==> src/rtl/ppu_pixel_packer_if.sv <==
// Pixel-stream input and framebuffer write bus of the PPU pixel packer.
// master drives pixels/PPU status and fb_ready; slave is the packer.
interface ppu_pixel_packer_if;
  logic [1:0]  px_in;
  logic        px_valid;
  logic [1:0]  ppu_mode;
  logic [7:0]  ly;
  logic [7:0]  bgp;
  logic        fb_wr_en;
  logic [12:0] fb_addr;
  logic [7:0]  fb_data;
  logic        fb_ready;
  logic        line_done;
  logic        frame_start;
  logic        overflow;

  modport master (
    output px_in, px_valid, ppu_mode, ly, bgp, fb_ready,
    input  fb_wr_en, fb_addr, fb_data, line_done, frame_start, overflow
  );

  modport slave (
    input  px_in, px_valid, ppu_mode, ly, bgp, fb_ready,
    output fb_wr_en, fb_addr, fb_data, line_done, frame_start, overflow
  );
endinterface

==> src/rtl/ppu_pixel_packer.sv <==
// Packs the 2-bit background pixel stream 4-per-byte into a write FIFO for the framebuffer.
// Define PXP_PALETTE_EN to map pixels through BGP; otherwise raw colour indices are packed.
module ppu_pixel_packer #(
  parameter int FIFO_DEPTH  = 4,
  parameter int LINE_PIXELS = 160,
  parameter int LINE_BYTES  = 40
) (
  input logic               clk,
  input logic               rst,
  ppu_pixel_packer_if.slave bus
);

  localparam int           AW         = $clog2(FIFO_DEPTH);
  localparam logic [AW:0]  DEPTH_C    = (AW+1)'(FIFO_DEPTH);
  localparam logic [7:0]   LINE_PX    = 8'(LINE_PIXELS);
  localparam logic [5:0]   LAST_GROUP = 6'(LINE_BYTES - 1);
  localparam logic [1:0]   MODE_VBL   = 2'd1;
  localparam logic [1:0]   MODE_DRAW  = 2'd3;

  typedef enum logic [1:0] {IDLE, ACTIVE, FLUSH, VBL} state_t;

  state_t          state, state_nxt;
  logic [7:0]      x;
  logic [1:0]      pack_cnt;
  logic [5:0]      pack_reg;
  logic            armed;
  logic            frame_start_q;
  logic            overflow_q;

  logic [12:0]     mem_addr [FIFO_DEPTH];
  logic [7:0]      mem_data [FIFO_DEPTH];
  logic [AW-1:0]   wr_ptr, rd_ptr;
  logic [AW:0]     count;

  logic [1:0]      shade;
  logic            take_px, visible, full, pop, push_req, push_ok, line_done_c;
  logic [12:0]     push_addr;
  logic [7:0]      full_byte, partial_byte, push_data;

  // NOTE: every signal written in an always_comb gets a default first, so no path can infer a latch.
  always_comb begin
    state_nxt = state;
    if (bus.ppu_mode == MODE_VBL) state_nxt = VBL;
    else begin
      case (state)
        IDLE:    if (bus.ppu_mode == MODE_DRAW && armed) state_nxt = ACTIVE;
        ACTIVE:  if (bus.ppu_mode != MODE_DRAW) state_nxt = FLUSH;
        FLUSH:   state_nxt = IDLE;
        default: state_nxt = IDLE;
      endcase
    end
  end

`ifdef PXP_PALETTE_EN
  always_comb begin
    shade = 2'd0;
    case (bus.px_in)
      2'd0: shade = bus.bgp[1:0];
      2'd1: shade = bus.bgp[3:2];
      2'd2: shade = bus.bgp[5:4];
      2'd3: shade = bus.bgp[7:6];
    endcase
  end
`else
  logic unused_bgp;
  assign unused_bgp = ^bus.bgp;
  assign shade      = bus.px_in;
`endif

  assign take_px   = (state == ACTIVE) && bus.px_valid && (x < LINE_PX);
  assign visible   = bus.ly < 8'd144;
  assign push_addr = {bus.ly, 5'b0} + {2'b0, bus.ly, 3'b0} + {7'b0, x[7:2]};
  assign full_byte = {pack_reg, shade};

  // Partial groups stay left-justified: earliest pixel always lands in [7:6].
  always_comb begin
    partial_byte = 8'h00;
    case (pack_cnt)
      2'd1:    partial_byte = {pack_reg[1:0], 6'b0};
      2'd2:    partial_byte = {pack_reg[3:0], 4'b0};
      2'd3:    partial_byte = {pack_reg[5:0], 2'b0};
      default: partial_byte = 8'h00;
    endcase
  end

  always_comb begin
    push_req    = 1'b0;
    push_data   = full_byte;
    line_done_c = 1'b0;
    if (take_px && pack_cnt == 2'd3 && visible) begin
      push_req    = 1'b1;
      line_done_c = (x[7:2] == LAST_GROUP);
    end else if (state == FLUSH && pack_cnt != 2'd0 && visible) begin
      push_req    = 1'b1;
      push_data   = partial_byte;
      line_done_c = 1'b1;
    end
  end

  assign full    = (count == DEPTH_C);
  assign pop     = bus.fb_wr_en && bus.fb_ready;
  assign push_ok = push_req && (!full || pop);

  // NOTE: sequential state uses non-blocking assignments so every register samples pre-edge values.
  always_ff @(posedge clk) begin
    if (!rst) begin
      state         <= IDLE;
      x             <= 8'd0;
      pack_cnt      <= 2'd0;
      pack_reg      <= 6'd0;
      armed         <= 1'b0;
      frame_start_q <= 1'b0;
      overflow_q    <= 1'b0;
      wr_ptr        <= '0;
      rd_ptr        <= '0;
      count         <= '0;
    end else begin
      state         <= state_nxt;
      armed         <= armed | (bus.ppu_mode != MODE_DRAW);
      frame_start_q <= (state_nxt == VBL) && (state != VBL);
      if (take_px) begin
        pack_reg <= full_byte[5:0];
        pack_cnt <= pack_cnt + 2'd1;
        x        <= x + 8'd1;
      end
      if (state == FLUSH || state == VBL) begin
        x        <= 8'd0;
        pack_cnt <= 2'd0;
      end
      if (push_ok) wr_ptr <= wr_ptr + AW'(1);
      if (pop)     rd_ptr <= rd_ptr + AW'(1);
      case ({push_ok, pop})
        2'b10:   count <= count + (AW+1)'(1);
        2'b01:   count <= count - (AW+1)'(1);
        default: count <= count;
      endcase
      if (push_req && full && !pop) overflow_q <= 1'b1;
    end
  end

  // NOTE: FIFO storage has no reset; count/pointers alone decide validity and outputs are gated when empty.
  always_ff @(posedge clk) begin
    if (push_ok) begin
      mem_addr[wr_ptr] <= push_addr;
      mem_data[wr_ptr] <= push_data;
    end
  end

  assign bus.fb_wr_en    = (count != '0);
  assign bus.fb_addr     = bus.fb_wr_en ? mem_addr[rd_ptr] : 13'd0;
  assign bus.fb_data     = bus.fb_wr_en ? mem_data[rd_ptr] : 8'd0;
  assign bus.line_done   = line_done_c;
  assign bus.frame_start = frame_start_q;
  assign bus.overflow    = overflow_q;

endmodule

==> src/flat_wrapper.sv <==
// flat-port wrapper written by rule: the top's interface ports become plain ports
module ppu_pixel_packer_flat 
#(
  parameter int FIFO_DEPTH  = 4,
  parameter int LINE_PIXELS = 160,
  parameter int LINE_BYTES  = 40
)
  (clk, rst, bus_px_in, bus_px_valid, bus_ppu_mode, bus_ly, bus_bgp, bus_fb_ready, bus_fb_wr_en, bus_fb_addr, bus_fb_data, bus_line_done, bus_frame_start, bus_overflow);
  ppu_pixel_packer_if bus_i ();
  input logic clk;
  input logic rst;
  input wire logic [$bits(bus_i.px_in)-1:0] bus_px_in;
  input wire logic [$bits(bus_i.px_valid)-1:0] bus_px_valid;
  input wire logic [$bits(bus_i.ppu_mode)-1:0] bus_ppu_mode;
  input wire logic [$bits(bus_i.ly)-1:0] bus_ly;
  input wire logic [$bits(bus_i.bgp)-1:0] bus_bgp;
  input wire logic [$bits(bus_i.fb_ready)-1:0] bus_fb_ready;
  output wire logic [$bits(bus_i.fb_wr_en)-1:0] bus_fb_wr_en;
  output wire logic [$bits(bus_i.fb_addr)-1:0] bus_fb_addr;
  output wire logic [$bits(bus_i.fb_data)-1:0] bus_fb_data;
  output wire logic [$bits(bus_i.line_done)-1:0] bus_line_done;
  output wire logic [$bits(bus_i.frame_start)-1:0] bus_frame_start;
  output wire logic [$bits(bus_i.overflow)-1:0] bus_overflow;
  assign bus_i.px_in = bus_px_in;
  assign bus_i.px_valid = bus_px_valid;
  assign bus_i.ppu_mode = bus_ppu_mode;
  assign bus_i.ly = bus_ly;
  assign bus_i.bgp = bus_bgp;
  assign bus_i.fb_ready = bus_fb_ready;
  assign bus_fb_wr_en = bus_i.fb_wr_en;
  assign bus_fb_addr = bus_i.fb_addr;
  assign bus_fb_data = bus_i.fb_data;
  assign bus_line_done = bus_i.line_done;
  assign bus_frame_start = bus_i.frame_start;
  assign bus_overflow = bus_i.overflow;
  ppu_pixel_packer #(.FIFO_DEPTH(FIFO_DEPTH), .LINE_PIXELS(LINE_PIXELS), .LINE_BYTES(LINE_BYTES)) u_core (.clk(clk), .rst(rst), .bus(bus_i));
endmodule
==> config.mk <==
export PLATFORM = asap7
export DESIGN_NAME = ppu_pixel_packer_flat
export DESIGN_NICKNAME = d
export VERILOG_FILES = /design/src/rtl/ppu_pixel_packer_if.sv /design/src/rtl/ppu_pixel_packer.sv /design/src/flat_wrapper.sv
export SDC_FILE = /design/constraint.sdc
export NUM_CORES = 1
export LEC_CHECK = 0
export BUFFER_PORTS_ARGS = -buffer_cell BUFx2_ASAP7_75t_R
export CAP_MARGIN = 20
export CELL_PAD_IN_SITES_DETAIL_PLACEMENT = 1
export CELL_PAD_IN_SITES_GLOBAL_PLACEMENT = 2
export CORE_MARGIN = 1
export CORE_UTILIZATION = 43
export CORNER = BC
export CTS_CLUSTER_DIAMETER = 8
export DETAILED_ROUTE_END_ITERATION = 8
export PLACE_DENSITY_LB_ADDON = 0.2
export SYNTH_ARGS = -nofsm -noshare
export SYNTH_HDL_FRONTEND = slang
export SYNTH_SLANG_ARGS = --single-unit
export TNS_END_PERCENT = 30
==> constraint.sdc <==
# times in ps, capacitances in fF
create_clock -name clk -period 460 [get_ports clk]
set_input_delay 23 -clock clk [delete_from_list [all_inputs] [get_ports clk]]
set_output_delay 23 -clock clk [all_outputs]
set_load 0.5 [all_outputs]
==> out/summary.md, run 1 <==
Growth of design area from synthesis to finish: 8.653%. Across the VDD grid, the largest voltage drop is 2.556 mV. By startpoint and endpoint, the worst setup path is classified as reg2out. Along the worst path, the maximum fanout reaches 22. Synthesis handed over a netlist of 710 instances. Setup repair after global routing left no endpoint under its margin. After synthesis, the largest area contributor takes up 37.15% of total cell area. The summed negative setup slack over all endpoints came out at 0 ps. The initial utilization of the core area, before any placement, comes to 43.53%. The detail route stage leaves a number of antenna-violating nets equal to 0.

The largest registers in the layout are u_core.mem_addr: 52 flops, u_core.mem_data: 32 flops, u_core.x: 8 flops. Synthesis instantiated 39 different standard cells from the library. After synthesis, flip-flops and latches occupy 37.15% of the total area.

The setup-violating endpoint count in the final report was 0. The simple-gate area share of the yosys netlist was 23.24%. The net count after synthesis is 737, and the max-slew violation count is 0.

At the worst endpoint, the arrival time is 306 ps. STA puts the critical path data required time at 437 ps. The HPWL reported at the end of detailed placement was 1195 um; the largest buffer count on any clock path was 2. Counting the buffers created by CTS gives 17.

The tools report the area of the mapped netlist as 89.48 um^2. The chip height came out at 16.43 um. The synthesized netlist devotes 0.8310% of its cell area to adder and majority cells.

After detailed routing, the number of vias per cell comes to 6.986. Among all cell types in the netlist, the one instantiated most often is NAND2x1. The run gives 33.26 um^2 as the area of all sequential standard cells. The largest net degree at the start of global routing is 54, and the total power is 0.001116 W. Sorting the synthesized cells by how often they occur yields NAND2x1 (115), DFFHQNx1 (114), OA21x2 (81). The total of buffers placed on input and output ports is 40, and the first-pass detailed-route iteration total is 4. Global routing used 8.101% of the available tracks across all layers. The run gives 0.5434 as the placer congestion estimate.

The run finished with clean final reports. The logs give 2776 um for the global-route wire length before repair and 0 for the number of hold violations in the final report. The share of the synthesized netlist area taken by xor and xnor gates is 4.318%. Post-synthesis cell type with the largest combined area: DFFHQNx1. The number of global-route vias before repair is 5848.

The startpoint kind of the worst setup timing path was a flop. The core region is 205.5 um^2. The violation count after the first detailed-routing iteration was 118; the number of setup buffers added after CTS was 0.

The reported leakage power is 67.74 nW. The net count of the finished layout is 760. The min-delay analysis places its worst path in the category in2reg.

After clock tree synthesis, the clock-pin slew on the worst setup and hold paths is 11 ps. By area, the combinational part of the netlist is dominated by compound AO/OA/AOI/OAI gates. The clock net sink count is 114.

Number of diodes: 0. The die outline width is 16.43 um. The clock insertion delay at the later pin of the skew report was 62 ps. TritonCTS built the clock tree.

For flop-to-flop paths, the worst setup slack is 140 ps. Before CTS, the worst setup slack after placement is 137.0 ps. Max-cap violations in this run came to 0. The flip-flop count of the largest register after layout came out at 52. The cell sitting at the root of the clock tree is a BUFx4. Footprint of the multi-input gates: 48.07 um^2. In this run, synthesis produced a sequential element count of 114.

For the timing-limited maximum frequency, the log shows 3.038 GHz. The register with the most flip-flops in the final layout is u_core.mem_addr. The detailed-route wire length per cell works out to 2.021 um. The tools report the overflow left after global routing as 0.

The worst pin sits at a relative slew slack of 43.80%. Pin placement for this block handled 49 I/O pins. A synthesized cell averages 0.1260 um^2. The number of H-tree branching levels was 4. The worst path in the final design needs a cycle of 329.2 ps, including I/O delays and setup. The fraction of the cycle the final worst path needs came out at 71.56%.

For the pin with the worst max-slew slack, the measured transition is 179.9 ps. The floorplan step defined a die boundary enclosing 269.8 um^2. STA classifies the critical path endpoint as a primary output.

After synthesis, the cell types taking the most area are DFFHQNx1 (37%), NAND2x1 (11%), OA21x2 (9.2%). For the maximum clock skew at final layout, the log shows 3.699 ps. The compound-cell area share of the yosys netlist is 25.34%. The number of vias in the routed layout came out at 5952.

The initialized floorplan defines 53 standard-cell rows. The logs give 1358 for the count of fill cells added during filler insertion and 1 for the number of warnings reported in the yosys synthesis log. DRC violation count after routing: 0. After detailed routing, the total wire length is 1722 um.

The post-route netlist has 39.95% of its cells at a drive strength greater than 1. Of all flip-flops after synthesis, the portion carrying an async set or reset was 0%. The power density normalized to cell area is 11470 nW/um^2. After layout, the worst setup slack is 130.8 ps.

Among all flip-flop cells after synthesis, the most frequent one is DFFHQNx1.
[repair_timing]
action	in CTS	in global routing
hold buffers	13	0
resized for setup	0	0
hold endpoints to repair	16	0
[final cells by class]
class	count	share of cell area, %
clock buffer	25	4.574
sequential	114	34.21
timing repair buffer	58	4.484
clock inverter	7	0.5549
multi-input combinational	464	49.45
inverter	78	3.554
tap	106	3.179
[per-stage QoR]
step | std cells | hold slack (ps) | utilization [%] | area (um^2)
global placement | 807 | 39.33 | 44.41 | 91.29
global route | 852 | 0.6065 | 47.30 | 97.22
floorplan | 710 | 23.13 | - | 89.48
finish | 852 | 2.731 | 47.30 | 97.22
detailed placement | 807 | 39.85 | 44.41 | 91.29
CTS | 852 | 1.152 | 47.30 | 97.22
[worst paths after layout]
kind | startpoint | to | cells past startpoint
max | flop | bus_fb_addr[1] | 4
max reg2reg | u_core.state[1] | u_core.mem_addr[0][6] | 7
min reg2reg | u_core.mem_data[2][1] | u_core.mem_data[2][1] | 2
min | bus_ppu_mode[0] | u_core.state[1] | 4
[report_power, final]
group          internal (W)  switching [W]  total (W)
logic              0.000159      0.0000932   0.000252
clock network      0.000268       0.000164   0.000432
registers          0.000407      0.0000241   0.000431
total              0.000834       0.000281    0.00112
[cell usage in the layout (no fill, tap or decap), types with 2 or more instances in the layout]
cell      instances
BUFx2            55
BUFx10           16
INVx1            76
BUFx12            2
AOI22x1           3
AND4x1           11
AO221x1           2
XOR2x2            9
OA21x2           81
AO32x1            4
OAI21x1           9
OA22x2            2
AO21x1           39
OR2x2             8
DFFHQNx1        113
AOI21x1           3
AND3x2            2
INVx3             7
OR3x1             7
BUFx4f            4
NAND3x1           2
OA211x2          54
AND2x2           28
OR4x1             7
BUFx3             4
OA31x2            4
FAx1              3
NAND2x1         115
AO22x1            2
XNOR2x2          14
NOR2x1           28
AOI211x1          3
AND3x1           17
[worst max-delay path, stage by stage, from the launching register on]
cell      delay (ps)
DFFHQNx1          84
INVx1             68
OA211x2           54
OA21x2            18
BUFx2             14
[layer usage]
metal  wire length [um]  GRT usage, %  vias up
M1                    -             -     2409
M2                  753         18.77     3313
M3                  824         16.18      197
M4                  110         2.555       33
M5                   34         2.022        0
M6                    0             0        0
M7                    0             0        -
[cell families (layout without fill, tap and decap cells)]
family,after synthesis,count (layout)
DFF,114,114
adders and majority gates,4,4
xor gates and xnor gates,24,24
AOI/OAI and AO/OA,207,207
and+or+nand+nor,229,229
buffers and inverters,132,168
(Power assumes the default switching activity.)
==> inputs of run 2 (changes only) <==
--- a/config.mk
+++ b/config.mk
@@ -10,7 +10,7 @@
 export CELL_PAD_IN_SITES_DETAIL_PLACEMENT = 1
 export CELL_PAD_IN_SITES_GLOBAL_PLACEMENT = 2
 export CORE_MARGIN = 1
-export CORE_UTILIZATION = 43
+export CORE_UTILIZATION = 40
 export CORNER = BC
 export CTS_CLUSTER_DIAMETER = 8
 export DETAILED_ROUTE_END_ITERATION = 8
==> constraint.sdc (replaced) <==
# times in ps, capacitances in fF
create_clock -name clk -period 305 [get_ports clk]
set_input_delay 15.25 -clock clk [delete_from_list [all_inputs] [get_ports clk]]
set_output_delay 15.25 -clock clk [all_outputs]
set_load 0.5 [all_outputs]
==> run 2 against run 1 <==
Against the previous run:
- global-route usage decreased by 0.22 points
- largest power group unchanged
- critical endpoint is now bus_fb_addr[7]
- sequential cell count unchanged
- clock-buffer cell count increased by 4
==> out/summary.md, run 2 (same netlist as run 1, synthesis figures left out) <==
The logs give 114 (unchanged) for the clock net sink count and 4.344 mV (+70%) for the largest voltage drop on the vdd net. The worst setup path is captured at a primary output. Leading cell type in the layout, fill and taps excluded: NAND2x1.

The logs give 0 ps (unchanged) for the summed negative setup slack over all endpoints and 777 (+2.2%) for the final net count. The clock tree root buffer cell was BUFx4. The clock-pin transition on the worst setup and hold timing paths is 11 ps (about the same).

The number of cells traversed by the worst register-to-register path works out to 9 (+2). Derived from the worst setup path, the maximum achievable clock frequency is 3.353 GHz. The logs give 0 (unchanged) for the number of hold violations in the final report and 290 ps (-147 ps) for the endpoint required time on the critical path. Setup repair after global routing left no endpoint under its margin.

The die outline width is 16.96 um (+3.2%). The library cells used most frequently in the layout, excluding fill and tap cells, are NAND2x1 (115), DFFHQNx1 (113), OA21x2 (81). The logs give 55 (+3.8%) for the number of cell rows and 17 (unchanged) for the number of clock buffers inserted by TritonCTS.

The worst setup path is of the reg2out kind. The actual slew at the worst max-slew pin was 226.4 ps (+46.54 ps). Largest net degree at the start of global routing: 85 (+57%). The number of resized instances in the post-cts repair step is 0 (unchanged). The smallest hold slack was 1.737 ps (-0.9945 ps); the growth of design area from synthesis to finish was 11.78%. The count of fill cells added during filler insertion came out at 1427 (+5.1%). Global-route wire length before repair: 2907 um (+4.7%). The tools report the number of placed instances, taps included as 825 (+2.2%).

The area of the core region is 221.3 um^2 (+7.7%). The M3 track demand over resource in global routing is 15.74% (-0.44 points), and the largest driver fanout on the critical path is 84 (+280%). The largest buffer count on any clock path came out at 2 (unchanged). The run gives 16 (+3) as the number of hold buffers added after cts. The reported leakage power came out at 71.27 nW (+5.2%).

For the M2 demand-to-capacity share in global routing, the log shows 18.77% (about the same). The run gives 0.5129 (-5.6%) as the placer congestion estimate. The run finished with clean final reports. DRC violation count after routing: 0 (unchanged). The setup-violating endpoint count in the final report was 0 (unchanged). The most heavily used metal layer in global routing is M2. The number of H-tree branching levels was 4 (unchanged). Fraction of final layout cells with drive strength greater than 1: 41.28% (+1.3 points).

The M4 capacity usage during global routing is 1.911% (-0.64 points), and the count of antenna-violating nets left after detailed routing is 0 (unchanged). For the overflow left after global routing, the log shows 0 (unchanged). The run gives 0 (unchanged) as the number of diodes. The max-slew violation count was 0 (unchanged); the clock insertion delay at the later pin of the skew report was 61 ps (about the same).

The detailed-route wire length per cell works out to 2.044 um (+1.1%). The class of the worst hold path is in2reg. The logs give 45.19% (-2.1 points) for the share of the core filled with cells and 3.618 ps (-0.08095 ps) for the maximum clock skew at final layout. The number of setup buffers added after CTS was 0 (unchanged); the violation count after the first detailed-routing iteration was 143 (+21%). Overall global routing resource usage: 7.885% (-0.22 points).

Die footprint: 287.5 um^2 (+6.6%). The run gives 5990 (+0.64%) as the number of vias in the routed layout. Startpoint kind of the worst setup timing path: a flop.

The initial core utilization is 40.43% (-3.1 points). TritonCTS built the clock tree. The logs give 5924 (+1.3%) for the number of global-route vias before repair and 1216 um (+1.8%) for the HPWL reported at the end of detailed placement.

The count of cells along the worst hold path was 4 (unchanged); the flip-flop count of the largest register after layout was 52 (unchanged). The minimum period implied by the final worst setup slack is 298.3 ps. The power density normalized to cell area is 18160 nW/um^2 (+58%), and the I/O pin count is 49 (unchanged). The number of standard cells in the layout, taps in and fillers out was 873 (+2.5%). The largest registers in the layout are u_core.mem_addr: 52 flops, u_core.mem_data: 32 flops, u_core.x: 8 flops. The headroom to the max-slew limit is 29.25% (-15 points). The run gives 1784 um (+3.6%) as the total detailed-routing wirelength.

The via-per-instance ratio was 6.861 (-1.8%); the chip height was 16.96 um (+3.2%). For the first-pass detailed-route iteration total, the log shows 3 (-1). The total of buffers placed on input and output ports is 40 (unchanged), and the total of max-cap violations is 0 (unchanged). The register with the most flip-flops was u_core.mem_addr. For the worst endpoint data arrival time, the log shows 283 ps (-23 ps). The worst path uses 97.79% of the clock period.
-- run 2: changes by cell type in the layout (fill, tap and decap cells not counted) --
cell	before	now
BUFx12	2	5
BUFx4f	4	2
BUFx6f	1	3
BUFx3	4	16
BUFx2	55	59
INVx3	7	3
BUFx24	0	2
-- run 2: worst max-delay path: stages, from the launching register on --
cell,delay (ps)
DFFHQNx2,42
BUFx6f,22
OA211x2,58
OA21x2,18
BUFx2,13
-- run 2: where the power goes --
part           switching [W]  internal, W
clock               0.000248     0.000539
combinational       0.000153     0.000236
sequential         0.0000273     0.000614
total               0.000428      0.00139
-- run 2: path summary, 6_finish.rpt --
check	endpoint	slack, ps	start
worst max register to register	u_core.mem_addr[2][11]	16	u_core.x[7]
worst min-delay path	u_core.mem_data[1][0]	2	bus_px_in[0]
worst max-delay path	bus_fb_addr[7]	7	flop
worst min register to register	u_core.mem_data[3][0]	46	u_core.mem_data[3][0]
-- run 2: metal layers --
| layer | wire length (um) | share of wire (%) |
|---|---|---|
| M6 | 0 | 0 |
| M4 | 90 | 5.0 |
| M2 | 790 | 44 |
| M7 | 0 | 0 |
| M5 | 33 | 1.8 |
| M3 | 869 | 49 |
-- run 2: per-stage QoR --
step | instance area (um^2) | total power (W) | setup WS [ps]
2_1_floorplan | 89.48 | 0.0009564 | 17.94
3_3_place_gp | 92.74 | 0.001045 | 21.81
3_5_place_dp | 92.74 | 0.001049 | 15.75
4_1_cts | 100.0 | 0.001831 | 17.28
5_1_grt | 100.0 | 0.001868 | 2.845
6_report | 100.0 | 0.001816 | 6.731
-- run 2: area by class of cell --
type,instances,area (um^2),area share [%]
timing repair buffer,75,5.919,5.918
clock buffer,29,5.861,5.860
inverter,78,3.455,3.455
clock inverter,3,0.2479,0.2478
sequential,114,33.26,33.25
tap,110,3.208,3.207
multi-input combinational,464,48.07,48.06
==> inputs of run 3 (changes only) <==
--- a/config.mk
+++ b/config.mk
@@ -5,6 +5,7 @@
 export SDC_FILE = /design/constraint.sdc
 export NUM_CORES = 1
 export LEC_CHECK = 0
+export ABC_AREA = 1
 export BUFFER_PORTS_ARGS = -buffer_cell BUFx2_ASAP7_75t_R
 export CAP_MARGIN = 20
 export CELL_PAD_IN_SITES_DETAIL_PLACEMENT = 1
==> run 3 against run 2 <==
Against the previous run:
- register-to-register slack gained 15 ps
- worst setup slack improved by 24 ps
- power up 5.8%
- clock-buffer cell count shrank 3
- hold slack gained 2.1 ps
- die area down 2.5%
- maximum frequency rose by 8.8%
- first-iteration DRC count shrank 55%
- critical path depth is 7 higher
- clock skew increased by 1.0 ps
- largest cell class unchanged
- largest power group unchanged
- clock power down 12%
==> out/summary.md, run 3 <==
The fraction of the cycle the final worst path needs is 89.87% (-7.9 points), and the clock-pin transition on the worst setup and hold timing paths is 12 ps (about the same). The detailed-route wire length per cell was 2.141 um (+4.8%); the actual slew at the worst max-slew pin was 126.5 ps (-99.88 ps). The register area share after synthesis was 38.24% (+1.1 points). The number of vias in the routed layout is 5853 (-2.3%), and the count of cells along the worst hold path is 4 (unchanged). In the layout the commonest cells are DFFHQNx1 (114), AO21x1 (112), NAND2x1 (87). The flow ran to the end, and the final reports show no timing, DRC or antenna violations. The largest driver fanout on the critical path is 4 (-95%). CTS placed an instance of BUFx4 at the clock tree root.

The run gives 17 (unchanged) as the number of clock buffers inserted by TritonCTS. The async set or reset register ratio after synthesis is 0% (unchanged). The register with the most flip-flops is u_core.mem_addr. The clock net sink count was 114 (unchanged). The area growth from synthesis to layout is 11.54%. The logs give 0.001350 W (-2.8%) for the design internal power and 0.0005720 W (+34%) for the net switching component of the power.

The max-slew violation count was 0 (unchanged); the number of cells traversed by the worst register-to-register path was 11 (+2). The total of buffers placed on input and output ports is 40 (unchanged). In the post-synthesis netlist, the biggest area contributors are DFFHQNx1 (38%), AO21x1 (11%), OA21x2 (9.2%). Setup repair after global routing left no endpoint under its margin. The source of the worst register-to-register timing path was u_core.x[7]. The flip-flop count of the largest register after layout is 52 (unchanged). The share of power burned in combinational logic is 29.5% (+8.1 points), and the simple-gate area share of the yosys netlist is 17.73% (-5.5 points).

The adder and majority gate portion of the synthesized area is 0.8553% (+0.024 points), and the global-route wire length before repair is 2916 um (+0.31%). The placer congestion estimate came out at 0.5211 (+1.6%). The commonest cells after synthesis are DFFHQNx1 (114), AO21x1 (112), NAND2x1 (87). For the setup slack on the worst flop-to-flop path, the log shows 31 ps (+15 ps). Number of global-route vias before repair: 5892 (-0.54%). The number of diodes was 0 (unchanged). The endpoint required time on the critical path is 352 ps (+62 ps), and the total of max-cap violations is 0 (unchanged). The fraction of final layout cells with drive strength greater than 1 is 32.84% (-8.4 points), and the number of warnings reported in the yosys synthesis log is 1 (unchanged). The tools report the headroom to the max-slew limit as 60.46% (+31 points). For the maximum clock skew at final layout, the log shows 4.635 ps (+1.017 ps).

The area of the core region is 214.2 um^2 (-3.2%), and the number of setup buffers added after CTS is 0 (unchanged). The overall global routing resource usage was 8.111% (+0.23 points). The share of the synthesized netlist area taken by xor and xnor gates is 4.243% (-0.075 points), and the area of the mapped netlist is 86.94 um^2 (-2.8%). The overflow left after global routing is 0 (unchanged), and the number of hold buffers added after cts is 18 (+2).

The total detailed-routing wirelength was 1809 um (+1.4%). The worst hold path belongs to the class in2reg. Most used standard cell by instance count after synthesis: DFFHQNx1. The worst register-to-register path ends at u_core.mem_addr[0][11]. The via-per-instance ratio is 6.927 (+0.95%), and the design area is 96.97 um^2 (-3.0%). In the final layout, the registers with the most flip-flops are u_core.mem_addr: 52 flops, u_core.mem_data: 32 flops, u_core.x: 8 flops.

The run gives 90.25 um^2 (-2.7%) as the standard cell area after detailed placement. The tools report the number of resized instances in the post-cts repair step as 0 (unchanged). The die footprint is 280.3 um^2 (-2.5%). The most used flip-flop cell after synthesis was DFFHQNx1. DFFHQNx1 takes more of the synthesized area than any other cell. For the number of hold violations in the final report, the log shows 0 (unchanged). The run gives 54 (-1.8%) as the number of cell rows. The main combinational cell family by area after synthesis is compound AO/OA/AOI/OAI gates. The tools report the startpoint kind of the worst setup timing path as a flop. The clock insertion delay at the later pin of the skew report came out at 62 ps (about the same).

The distinct cell type count after synthesis was 31 (-21%); the count of antenna-violating nets left after detailed routing was 0 (unchanged). Setup-violating endpoint count in the final report: 0 (unchanged). The DRC violation count after routing is 0 (unchanged).

The mean instance size in the synthesized netlist works out to 0.1294 um^2 (+2.7%). The worst setup path is captured at a flop. The flip-flop and latch count after synthesis is 114 (unchanged). The critical path is of the reg2reg type. The largest voltage drop on the vdd net was 5.150 mV (+19%). In this run the most critical hold path is launched from bus_ppu_mode[0]. The run gives 2 (unchanged) as the largest buffer count on any clock path.

TritonCTS built the clock tree. The run gives 65 (-55%) as the violation count after the first detailed-routing iteration. Part of the power in the clock network: 36.1% (-7.2 points). The summed negative setup slack over all endpoints was 0 ps (unchanged); the timing-limited maximum frequency was 3.648 GHz (+8.8%).

Chip height: 16.74 um (-1.3%). The largest net degree at the start of global routing is 43 (-49%). The leading cell type in the layout, fill and taps excluded is DFFHQNx1. The share of the synthesized area in the top cell type was 38.24% (+1.1 points); the HPWL reported at the end of detailed placement was 1237 um (+1.8%).

For the final net count, the log shows 751 (-3.3%). The sequential power share was 34.4% (-0.9 points). I/O pin count: 49 (unchanged).

Net count after synthesis: 699 (-5.2%). The worst endpoint data arrival time was 321 ps (+38 ps). The cell count after synthesis was 672 (-5.4%); the reported leakage power was 66.04 nW (-7.3%).

The first-pass detailed-route iteration total came out at 6 (+3). The power density normalized to cell area was 19820 nW/um^2 (+9.1%). The die outline width came out at 16.74 um (-1.3%).

The minimum period implied by the final worst setup slack works out to 274.1 ps (-24.16 ps). The number of H-tree branching levels is 4 (unchanged). The initial core utilization is 40.60% (+0.17 points). The share of total power consumed by net switching was 29.77% (+6.2 points). The compound-cell area share of the yosys netlist is 31.70% (+6.4 points). The path with the worst hold slack has its endpoint at u_core.state[0].
run 3: through the flow:
stage                     util [%]  hold slack (ps)  cells  worst slack [ps]  total power (W)
final                        45.28            3.824    845             30.89         0.001922
after global routing         45.28            2.011    845             19.29         0.001983
after CTS                    45.25           0.7161    844             29.18         0.001938
after detailed placement     42.14            33.47    794             31.12         0.001248
after global placement       42.14            33.39    794             33.40         0.001244
after floorplan                  -            20.82    672             50.16         0.001100
run 3: cell families after synthesis:
kind of cell	after synthesis
AND/OR/NAND/NOR	166
buffers and inverters	92
XOR/XNOR	23
flip-flops	114
AO/OA/AOI/OAI	273
adder cells (fa/ha/maj)	4
run 3: how the worst max path moves through the flow:
stage,cells after the start,from,to,slack [ps]
floorplan,11,u_core.x[7],u_core.mem_addr[3][11],50
global placement,11,u_core.x[7],u_core.mem_addr[0][11],33
finish,11,u_core.x[7],u_core.mem_addr[0][11],31
detailed placement,11,u_core.x[7],u_core.mem_addr[0][11],31
global route,11,u_core.x[7],u_core.mem_addr[3][11],19
CTS,11,u_core.x[7],u_core.mem_addr[0][11],29
run 3: power groups by stage:
stage	sequential [W]	combinational, W	clock, W
floorplan	0.000675	0.000425	0
global placement	0.000678	0.000566	0
detailed placement	0.000679	0.000569	0
CTS	0.000661	0.000576	0.000701
global route	0.000662	0.000601	0.000720
finish	0.000660	0.000567	0.000695
run 3: area by class of cell:
cell class | count | area [um^2]
Sequential cell | 114 | 33.24
Inverter | 52 | 2.318
Fill cell | 1357 | 117.2
Clock buffer | 26 | 4.870
Multi-Input combinational cell | 466 | 47.40
Timing Repair Buffer | 73 | 5.526
Clock inverter | 6 | 0.4666
Tap cell | 108 | 3.149
run 3: routing by layer:
layer  routed length [um]  track usage (%)
M2                    774            18.64
M3                    894            16.81
M4                    110            2.100
M5                     30            1.801
M6                      0                0
M7                      0                0
run 3: critical path, cell delays in order (launching register included):
cell      delay [ps]
DFFHQNx1          51
FAx1              61
INVx1             14
NOR2x1            15
FAx1              26
INVx1             13
OAI21x1            8
NOR2x1            13
NAND2x1           11
NAND2x1            8
XOR2x2            26
OAI21x1           11
